==> src/rtl/mem_wb_skid_pkg.sv <==
// mem_wb_skid_pkg: shared widths and writeback-source encodings for the MEM/WB boundary
package mem_wb_skid_pkg;
  localparam int XLEN  = 32;
  localparam int REGW  = 5;
  localparam int CNT_W = 32;
  typedef enum logic [1:0] {
    RES_ALU = 2'b00,
    RES_MEM = 2'b01,
    RES_PC4 = 2'b10,
    RES_RSV = 2'b11
  } res_src_e;
  function automatic logic res_src_legal(res_src_e s);
    return s != RES_RSV;
  endfunction
endpackage

==> src/rtl/wb_result_mux.sv <==
// wb_result_mux: 3:1 writeback value select on res_src, reserved code yields zero
module wb_result_mux
  import mem_wb_skid_pkg::*;
#(
  parameter int W = 32
) (
  input  res_src_e     sel_i,
  input  logic [W-1:0] result_i,
  input  logic [W-1:0] rdata_i,
  input  logic [W-1:0] pc4_i,
  output logic [W-1:0] data_o
);
  // select ALU/FPU result, load data or link address
  always_comb
    data_o = sel_i == RES_ALU ? result_i :
             sel_i == RES_MEM ? rdata_i  :
             sel_i == RES_PC4 ? pc4_i    : '0;
endmodule

==> src/rtl/mem_wb_skid.sv <==
// mem_wb_skid: MEM->WB boundary with 2-entry skid buffer, writeback select, forwarding and stall counter
module mem_wb_skid #(
  parameter int XLEN  = mem_wb_skid_pkg::XLEN,
  parameter int REGW  = mem_wb_skid_pkg::REGW,
  parameter int CNT_W = mem_wb_skid_pkg::CNT_W
) (
  input  logic             clk,
  input  logic             reset,
  input  logic             flush,
  input  logic             in_valid,
  output logic             in_ready,
  input  logic [XLEN-1:0]  in_result,
  input  logic [XLEN-1:0]  in_rdata,
  input  logic [XLEN-1:0]  in_pc4,
  input  logic [REGW-1:0]  in_rd,
  input  logic             in_reg_wr,
  input  logic             in_freg_wr,
  input  logic [1:0]       in_res_src,
  output logic             out_valid,
  input  logic             out_ready,
  output logic [XLEN-1:0]  wb_data,
  output logic [REGW-1:0]  wb_rd,
  output logic             wb_reg_wr,
  output logic             wb_freg_wr,
  output logic [XLEN-1:0]  fwd_data,
  output logic [REGW-1:0]  fwd_rd,
  output logic [CNT_W-1:0] stall_cnt
);
  import mem_wb_skid_pkg::*;
  typedef struct packed {
    logic [XLEN-1:0] result;
    logic [XLEN-1:0] rdata;
    logic [XLEN-1:0] pc4;
    logic [REGW-1:0] rd;
    logic            reg_wr;
    logic            freg_wr;
    res_src_e        res_src;
  } ent_t;
  ent_t h_q, h_d, s_q, s_d, in_e;
  logic h_v_q, h_v_d, s_v_q, s_v_d;
  logic [CNT_W-1:0] stall_q, stall_d;
  logic accept, pop;
  assign in_e     = '{result: in_result, rdata: in_rdata, pc4: in_pc4, rd: in_rd,
                      reg_wr: in_reg_wr, freg_wr: in_freg_wr, res_src: res_src_e'(in_res_src)};
  assign in_ready = ~s_v_q;
  assign accept   = in_valid & in_ready;
  assign pop      = h_v_q & out_ready;
  // next-state of head/skid entries: flush wins, then pop-driven shift, then fill empty slot
  always_comb begin
    h_d   = h_q;
    s_d   = s_q;
    h_v_d = h_v_q;
    s_v_d = s_v_q;
    if (flush) begin
      h_v_d = 1'b0;
      s_v_d = 1'b0;
    end else if (pop) begin
      h_d   = s_v_q ? s_q : accept ? in_e : h_q;
      h_v_d = s_v_q | accept;
      s_d   = s_v_q & accept ? in_e : s_q;
      s_v_d = s_v_q & accept;
    end else if (accept & ~h_v_q) begin
      h_d   = in_e;
      h_v_d = 1'b1;
    end else if (accept) begin
      s_d   = in_e;
      s_v_d = 1'b1;
    end
    stall_d = stall_q + CNT_W'(h_v_q & ~out_ready);
  end
  // entry, valid and counter registers
  always_ff @(posedge clk) begin
    if (reset) begin
      h_q     <= '0;
      s_q     <= '0;
      h_v_q   <= 1'b0;
      s_v_q   <= 1'b0;
      stall_q <= '0;
    end else begin
      h_q     <= h_d;
      s_q     <= s_d;
      h_v_q   <= h_v_d;
      s_v_q   <= s_v_d;
      stall_q <= stall_d;
    end
  end
  wb_result_mux #(.W(XLEN)) u_mux (
    .sel_i   (h_q.res_src),
    .result_i(h_q.result),
    .rdata_i (h_q.rdata),
    .pc4_i   (h_q.pc4),
    .data_o  (wb_data)
  );
  assign out_valid  = h_v_q;
  assign wb_rd      = h_q.rd;
  assign wb_reg_wr  = h_v_q & h_q.reg_wr & (|h_q.rd);
  assign wb_freg_wr = h_v_q & h_q.freg_wr;
  assign fwd_data   = wb_data;
  assign fwd_rd     = h_q.rd;
  assign stall_cnt  = stall_q;
  a_res_src: assert property (@(posedge clk) disable iff (reset) h_v_q |-> res_src_legal(h_q.res_src));
endmodule

==> config.mk <==
export PLATFORM = ihp-sg13g2
export DESIGN_NAME = mem_wb_skid
export DESIGN_NICKNAME = d
export VERILOG_FILES = /design/src/rtl/mem_wb_skid_pkg.sv /design/src/rtl/wb_result_mux.sv /design/src/rtl/mem_wb_skid.sv
export SDC_FILE = /design/constraint.sdc
export NUM_CORES = 1
export LEC_CHECK = 0
export BUFFER_PORTS_ARGS = -buffer_cell sg13g2_buf_2
export CORE_MARGIN = 24
export CORE_UTILIZATION = 53
export CTS_BUF_LIST = sg13g2_buf_8
export CTS_CLUSTER_SIZE = 4
export DETAILED_ROUTE_END_ITERATION = 16
export PLACE_DENSITY = 0.8
export SETUP_SLACK_MARGIN = 0.05
export SYNTH_ARGS = -nofsm -noshare
export SYNTH_HDL_FRONTEND = slang
export SYNTH_HIERARCHICAL = 1
export SYNTH_SLANG_ARGS = --single-unit
==> constraint.sdc <==
create_clock -name clk -period 1.4 [get_ports clk]
set_clock_uncertainty 0.15 [all_clocks]
set_input_delay 0.28 -clock clk [delete_from_list [all_inputs] [get_ports clk]]
set_output_delay 0.28 -clock clk [all_outputs]
set_load 0.01 [all_outputs]
==> run summary, run 1 <==
outcome: finished, violations left
failing checks: max-fanout violations, negative setup slack
worst min-delay path class: primary input to flip-flop
post-synthesis sequential area ratio: 51.8%
Min-Delay Endpoint: s_q[90]
layout net count: 2,218
setup ws final: -0.183 ns
initial antenna violation count: 1
leakage power: 853 nW
r2r setup slk: -0.06 ns
post-layout util: 81.8%
Worst Reg-to-Reg Cells: 6
Fin. Hold Viols: 0
Worst-Margin Slew: 0.257 ns
pre-CTS WS: -0.0967 ns
gr ovfl total: 0
WL final: 65.0 mm
Post-Syn Area: 23,100 um^2
Via density: 5.88
initial core utilization: 54.3%
fin crit period: 1.58 ns
synth top area cells: dfrbpq_1, mux2_1, nor2_1
multiplexer share of the synthesized area: 13.3%
Buffers on Ports: 219
slowest cell on the critical path: dfrbpq_2
Peak supply drop: 9950 uV
delay of the slowest cell on the worst path: 0.20 ns
Root Driver: buf_8
placer congestion estimate: 0.569
f_max: 0.632 GHz
DP HPWL: 41.7 mm
TritonCTS Buffers: 78
routed len/inst: 30.8 um
DRC Markers: 0
CP required: 0.97 ns
worst-path maximum fanout: 8
WHS: 0.0245 ns
Post-Syn Instances: 1,363
Yosys top cell area share: 51.8%
largest family of logic cells by synthesized area: simple AND/OR/NAND/NOR gates
relative slew slack: 89.7%
TritonCTS clock tree: done
xor-xnor portion of the synthesized cell area: 1.89%
# Taps: 0
H-tree depth: 4
Pre-antenna DRT Iters: 4
CP Capture Type: output pin
I/O pin total: 220
critical path cell sequence: buf_8 > buf_4 > mux2_1 > mux2_1 > buf_2
CP most frequent cell: mux2_1
hold-critical path depth: 3
core area: 42,500 um^2
complex-gate fraction of the synthesized area: 4.49%
post-synthesis area per instance: 16.9 um^2
largest net degree at the start of global routing: 17
fraction of layout cells with a size suffix above 1: 33.6%
number of synthesized register bits: 244
Worst-Skew Late Latency: 0.33 ns
simple-gate share of the synthesized area: 22.5%
n_diodes: 0
FF-to-FF End: stall_cnt[14]
reg2reg start: stall_cnt[5]
vias: 12,391
clock buffer depth: 3
final setup fails: 80
Netlist cell types: 32
fin crit share: 113%
total clock sinks: 244
WP data arrival: 1.15 ns
vias in the first global route: 12,004
global-route wire length before repair: 85.4 mm
Clock Pin Slew Worst Setup and Hold Paths: 0.03 ns
die height: 257 um
Die ar.: 65,900 um^2
RSZ-0062 raised after global routing: true
detailed router's first-iteration violation count: 956
max-fanout violation count: 1
Max Cap Viol: 0
startpoint type of the worst setup path: flip-flop
global-route total usage across every layer: 11.1%
Die Wd: 257 um
Synth area leader: dfrbpq_1
synth warn: 4
Slew Limit Fails: 0
placement row count: 54
Filler cells: 1,389
power per cell area: 526 nW/um^2
hold path startpoint: in_result[17]
critical path type: flip-flop to output pin
Area Growth Syn to Fin: 50.7%
post-route ant nets: 0
## repair_timing
item | CTS | global route
resized for setup | 41 | 343
endpoints found under the hold margin | 93 | 1
hold buffers | 93 | 1
setup buffers | 16 | 24
endpoints found under the setup margin | 186 | 240
pin swaps | 12 | 117
## per-layer routing
layer,GRT usage [%],wire length [um],up-vias
Metal5,0,1,-
Metal1,-,-,5953
Metal4,0,4210,2
Metal3,17.0,25500,563
Metal2,28.8,35400,5873
## through the flow
step,total power [mW],instances,cell area [um^2],TNS (ns)
global placement,11.2,1895,28400,-1.00
CTS,17.9,2085,32200,-11.43
floorplan,10.6,1606,24900,0
global route,18.7,2109,34800,-18.51
finish,18.3,2109,34800,-10.38
detailed placement,11.2,1895,28400,-9.84
## sequential cells by signal, summed over array words and instances, names as in the netlist
register   flops
fwd_rd         5
h_q          100
out_valid      1
s_q          105
s_v_q          1
stall_cnt     32
## synth_stat cells (all sizes together)
| cell type | n |
|---|---|
| dfrbpq | 244 |
| nor2 | 243 |
| nand2 | 219 |
| mux2 | 169 |
| buf | 148 |
| a21oi | 110 |
| nor3 | 108 |
| nor2b | 35 |
| xor2 | 24 |
| nand4 | 16 |
| nand3 | 11 |
| and2 | 10 |
| xnor2 | 6 |
| and4 | 3 |
| inv | 3 |
| nor4 | 3 |
| or3 | 3 |
| o21ai | 2 |
| a221oi | 1 |
| and3 | 1 |
| nand2b | 1 |
| nand3b | 1 |
| or2 | 1 |
| tiehi | 1 |
## area by class of cell
cell class                      count  area [um^2]  area share [%]
Clock buffer                       81         1910            5.49
Inverter                            3         18.1          0.0522
Multi-Input combinational cell    967        11000            31.6
Sequential cell                   244        12000            34.4
Tie cell                          244         1770            5.09
Timing Repair Buffer              570         8130            23.4
## worst max path at each step
| stage | from | to | slack (ns) | depth (start not counted) |
|---|---|---|---|---|
| final | h_q[1] | wb_data[6] | -0.18 | 5 |
| after global routing | h_q[1] | wb_data[6] | -0.27 | 5 |
| after CTS | h_q[1] | fwd_data[7] | -0.22 | 5 |
| after detailed placement | out_ready | stall_cnt[14] | -0.1 | 7 |
| after global placement | out_ready | stall_cnt[13] | -0.04 | 7 |
| after floorplan | out_ready | fwd_rd[3] | 0.009 | 8 |
## logic make-up (layout without fill, tap and decap cells)
kind of cell,Yosys count,count (layout)
buffers and inverters,151,654
muxes,169,169
and+or+nand+nor,655,655
other,1,244
DFF,244,244
xor gates and xnor gates,30,30
AOI/OAI and AO/OA,113,113
## report_power, final
| group | switching, mW | total [mW] | internal [mW] |
|---|---|---|---|
| Combinational | 0.921 | 1.93 | 1.01 |
| Sequential | 0.110 | 9.84 | 9.73 |
| Clock | 2.32 | 6.54 | 4.23 |
## layout by cell type, fill, tap and decap left out, types with 2 or more instances in the layout
cell	count
or3_1	3
a21oi_1	102
buf_4	11
nor2_2	114
buf_2	243
nand2_1	210
a21oi_2	8
and2_1	10
nor3_1	9
nor2b_2	4
nor2_1	129
dfrbpq_2	8
dlygate4sd3_1	94
o21ai_1	2
and4_1	2
inv_1	2
nor2b_1	31
nor4_2	3
buf_16	35
mux2_1	158
nand3_1	11
xnor2_1	6
tiehi	244
dfrbpq_1	236
nor3_2	99
buf_8	160
buf_1	108
mux2_2	11
xor2_1	24
nand2_2	9
nand4_1	16
## worst max-delay path: cells and delay by family, from the launching register on
| family | cells | cell delay [ns] |
|---|---|---|
| multiplexers | 2 | 0.31 |
| flip-flops | 1 | 0.20 |
| buffers and inverters | 3 | 0.32 |
Power figures use the tool's default switching activity.
==> run 2, diff against run 1 <==
Settings changed: CORE_UTILIZATION 53 to 63, PLACE_DENSITY 0.8 to 0.9.
Clock period 1.4 ns to 1.95 ns, I/O delays scaled along.
==> run 2 against run 1 <==
Against the previous run:
- the flow finishes with violations (max-fanout violations)
- worst hold slack improved by 0.074 ns
- sequential cell count unchanged
- first-iteration DRC count decreased by 6.8%
- clock power decreased by 30%
- global-route usage increased by 1.0 points
- worst setup slack improved by 0.32 ns
- register-to-register slack improved by 0.38 ns
- via count decreased by 9.2%
==> run summary, run 2 (same netlist as run 1, synthesis figures left out) <==
final setup fails: 0
initial antenna violation count: 0
# hold bufs at CTS: 0
commonest cells after routing, fill and taps aside: tiehi, buf_2, nor2_1, dfrbpq_1, nand2_1
Largest Register: s_q
Clock Pin Slew Worst Setup and Hold Paths: 0.02 ns
setup bufs post-CTS: 0
global-route wire length before repair: 81.4 mm
Worst Path Buf+Inv: 2
Filler cells: 1,331
power per cell area: 435 nW/um^2
routed len/inst: 27.7 um
DP HPWL: 41.3 mm
DRC Markers: 0
WL final: 53.5 mm
core area: 35,400 um^2
CP required: 1.41 ns
routed wl Metal4: 2.58 mm
global-route total usage across every layer: 12.2%
critical path type: flip-flop to output pin
CP Capture Type: output pin
detailed router's first-iteration violation count: 891
vias in the first global route: 11,302
gr ovfl total: 0
die height: 239 um
delay of the slowest cell on the worst path: 0.31 ns
leakage power: 612 nW
outcome: finished, violations left
Buffers on Ports: 219
max reg flops: 105
# Taps: 0
vias: 11,255
Metal2 wire length: 29.5 mm
Fin. Hold Viols: 0
WP data arrival: 1.27 ns
dpl cell area: 26,900 um^2
fin crit period: 1.81 ns
overall power: 12.5 mW
total clock sinks: 244
Peak supply drop: 12,400 uV
Metal3 wire len: 21.5 mm
Root Driver: buf_8
placement row count: 49
TritonCTS Buffers: 78
worst-path maximum fanout: 6
fin crit share: 93.1%
Top delay family on crit path: buffers and inverters
f_max: 0.551 GHz
Pre-antenna DRT Iters: 5
max-fanout violation count: 1
initial core utilization: 65.2%
worst min-delay path class: primary input to flip-flop
TritonCTS clock tree: done
Die Wd: 239 um
Area Growth Syn to Fin: 25.0%
I/O pin total: 220
slowest cell on the critical path: dfrbpq_1
Max Cap Viol: 0
Worst-Skew Late Latency: 0.32 ns
critical path cell sequence: buf_1 > mux2_1 > buf_2
Slew Limit Fails: 0
post-layout util: 81.5%
fraction of layout cells with a size suffix above 1: 17.7%
Die ar.: 57,300 um^2
n_diodes: 0
failing checks: max-fanout violations
largest net degree at the start of global routing: 17
layout net count: 2,042
post-route ant nets: 0
relative slew slack: 86.2%
placer congestion estimate: 0.600
Via density: 5.82
Worst-Margin Slew: 0.346 ns
RSZ-0062 raised after global routing: false
startpoint type of the worst setup path: flip-flop
H-tree depth: 4
TNS Setup: 0 ns
post-route cell area: 28,800 um^2
clock buffer depth: 3
## run 2: worst register-to-register path, stage by stage (launching register included)
cell	delay [ns]
dfrbpq_1	0.26
a21oi_1	0.13
nor3_1	0.26
buf_2	0.20
buf_1	0.11
buf_1	0.12
nor2_1	0.07
nor3_1	0.18
## run 2: report_power, final
part / internal (mW) / switching [mW]
Clock: 3.03 / 1.56
Combinational: 0.405 / 0.497
Sequential: 6.98 / 0.0680
Total: 10.4 / 2.12
## run 2: repair_timing
item | in CTS | in global routing
gates resized for setup | 1 | 7
pin swaps | 0 | 0
endpoints found under the setup margin | 44 | 33
## run 2: through the flow
step / worst slack, ns / hold slack [ns] / cells
after floorplan: 0.382 / 0.123 / 1606
after global placement: 0.217 / 0.132 / 1852
after detailed placement: 0.0706 / 0.141 / 1852
after CTS: 0.0657 / 0.0759 / 1933
after global routing: 0.0595 / 0.0672 / 1933
final: 0.135 / 0.0990 / 1933
## run 2: worst paths after layout
path | slack, ns | endpoint | cells after the start | start
setup / recovery | 0.14 | wb_data[21] | 3 | h_q[0]
hold / removal | 0.1 | s_q[28] | 3 | in_pc4[19]
setup reg to reg | 0.32 | h_q[59] | 7 | out_valid
hold reg to reg | 0.15 | s_q[26] | 2 | s_q[26]
## run 2: cell type report
cell class              count  area, um^2  area share, %
inverters                   3        18.1         0.0629
flip-flops and latches    244       12000           41.5
multi-input cells         967        9720           33.7
repair buffers            394        3460           12.0
clock buffers              81        1910           6.62
tie cells                 244        1770           6.14
## run 2: routing by layer
metal	GRT usage (%)	share of wire, %	up-vias
Metal1	-	-	5588
Metal2	32.7	55	5218
Metal3	17.2	40	443
Metal4	0.549	4.8	6
Metal5	0	0.037	-
==> run 3, diff against run 2 <==
Settings changed: MAX_ROUTING_LAYER from default to Metal4.
==> run 3 against run 2 <==
Against the previous run:
- the run still ends with max-fanout violations unresolved
- global-route usage rose by 4.7 points
- worst hold slack improved by 0.0015 ns
- non-clock buffer count did not move
- critical path type unchanged
- core utilization did not move
- largest power group unchanged
==> run summary, run 3 (same netlist as run 1, synthesis figures left out) <==
Max Cap Viol: 0
setup bufs post-CTS: 0
post-layout util: 81.5%
Via density: 5.84
Switching Share: 17.0%
initial core utilization: 65.2%
H-tree depth: 4
leakage power: 612 nW
setup ws final: 0.143 ns
fin crit share: 92.7%
Fin. Hold Viols: 0
# hold bufs at CTS: 0
max reg flops: 105
total clock sinks: 244
global-route wire length before repair: 81.8 mm
gr ovfl total: 0
worst min-delay path class: primary input to flip-flop
failing checks: max-fanout violations
Die Wd: 239 um
TNS Setup: 0 ns
power per cell area: 435 nW/um^2
CP Capture Type: output pin
die height: 239 um
Filler cells: 1,331
vias: 11,294
largest net degree at the start of global routing: 17
outcome: finished, violations left
# Taps: 0
post-route ant nets: 0
core area: 35,400 um^2
placement row count: 49
fin crit period: 1.81 ns
WHS: 0.100 ns
reg2reg start: out_valid
Peak supply drop: 12,400 uV
TritonCTS clock tree: done
WP data arrival: 1.27 ns
hold-critical path depth: 3
commonest cells after routing, fill and taps aside: tiehi, buf_2, nor2_1, dfrbpq_1, nand2_1
WL final: 53.5 mm
Gate power share: 7.2%
vias in the first global route: 11,326
DP HPWL: 41.3 mm
critical path type: flip-flop to output pin
relative slew slack: 86.5%
Largest Register: s_q
final setup fails: 0
clock buffer depth: 3
Worst Reg-to-Reg Cells: 7
detailed router's first-iteration violation count: 900
FF-to-FF End: h_q[59]
startpoint type of the worst setup path: flip-flop
sequential power share: 56.2%
max-fanout violation count: 1
design internal power: 10.4 mW
n_diodes: 0
Root Driver: buf_8
clock network power share: 36.6%
Worst-Skew Late Latency: 0.32 ns
DP Cell Count: 1,852
worst-path maximum fanout: 8
Area Growth Syn to Fin: 25.0%
Die ar.: 57,300 um^2
layout net count: 2,042
DRC Markers: 0
hold path startpoint: in_res_src[0]
global-route total usage across every layer: 16.9%
Buffers on Ports: 219
TritonCTS Buffers: 78
Psw: 2.13 mW
fraction of layout cells with a size suffix above 1: 17.7%
Pre-antenna DRT Iters: 7
r2r setup slk: 0.31 ns
routed len/inst: 27.7 um
placer congestion estimate: 0.753
I/O pin total: 220
Min-Delay Endpoint: s_q[0]
Finished Layout Cells: 1,933
pre-CTS WS: 0.0706 ns
RSZ-0062 raised after global routing: false
CP required: 1.41 ns
Clock Pin Slew Worst Setup and Hold Paths: 0.02 ns
Worst-Margin Slew: 0.339 ns
Slew Limit Fails: 0
f_max: 0.553 GHz
initial antenna violation count: 0
==> run 3: worst max-delay path by stage <==
stage | cells past startpoint | start | endpoint
2_1_floorplan | 7 | out_ready | stall_cnt[31]
3_3_place_gp | 9 | in_valid | h_q[57]
3_5_place_dp | 9 | in_valid | h_q[48]
4_1_cts | 6 | h_q[1] | fwd_data[14]
5_1_grt | 5 | h_q[1] | fwd_data[22]
6_report | 5 | h_q[1] | fwd_data[22]
==> run 3: stage by stage <==
stage	cell area, um^2	power [mW]
global route	28800	12.9
global placement	26900	7.93
floorplan	24800	7.63
detailed placement	26900	7.96
CTS	28800	12.5
finish	28800	12.5
==> run 3: per-layer routing <==
layer,global-route usage (%),vias up,routed length (um)
Metal2,32.6,5257,29200
Metal1,-,5588,-
Metal3,17.2,449,21500
Metal5,-,-,0
Metal4,0.579,0,2810
==> run 3: layout make-up <==
type	count	area (um^2)	area share [%]
Clock buffer	81	1910	6.62
Multi-Input combinational cell	967	9720	33.7
Inverter	3	18.1	0.0629
Tie cell	244	1770	6.14
Sequential cell	244	12000	41.5
Timing Repair Buffer	394	3460	12.0
==> run 3: power groups by stage <==
stage | logic, mW | clock network (mW) | registers (mW)
2_1_floorplan | 0.562 | 0 | 7.07
3_3_place_gp | 0.836 | 0 | 7.09
3_5_place_dp | 0.865 | 0 | 7.10
4_1_cts | 0.880 | 4.59 | 7.05
5_1_grt | 0.981 | 4.83 | 7.06
6_report | 0.902 | 4.59 | 7.05
==> run 3: repair_timing <==
item | 4_1_cts | 5_1_grt
pin swaps | 0 | 0
setup endpoints to repair | 44 | 32
resized for setup | 1 | 7
==> run 3: worst max-delay path, cell delays in order (launching register included) <==
cell,delay [ns]
dfrbpq_2,0.24
buf_8,0.12
buf_2,0.11
mux2_1,0.18
mux2_1,0.18
buf_2,0.11
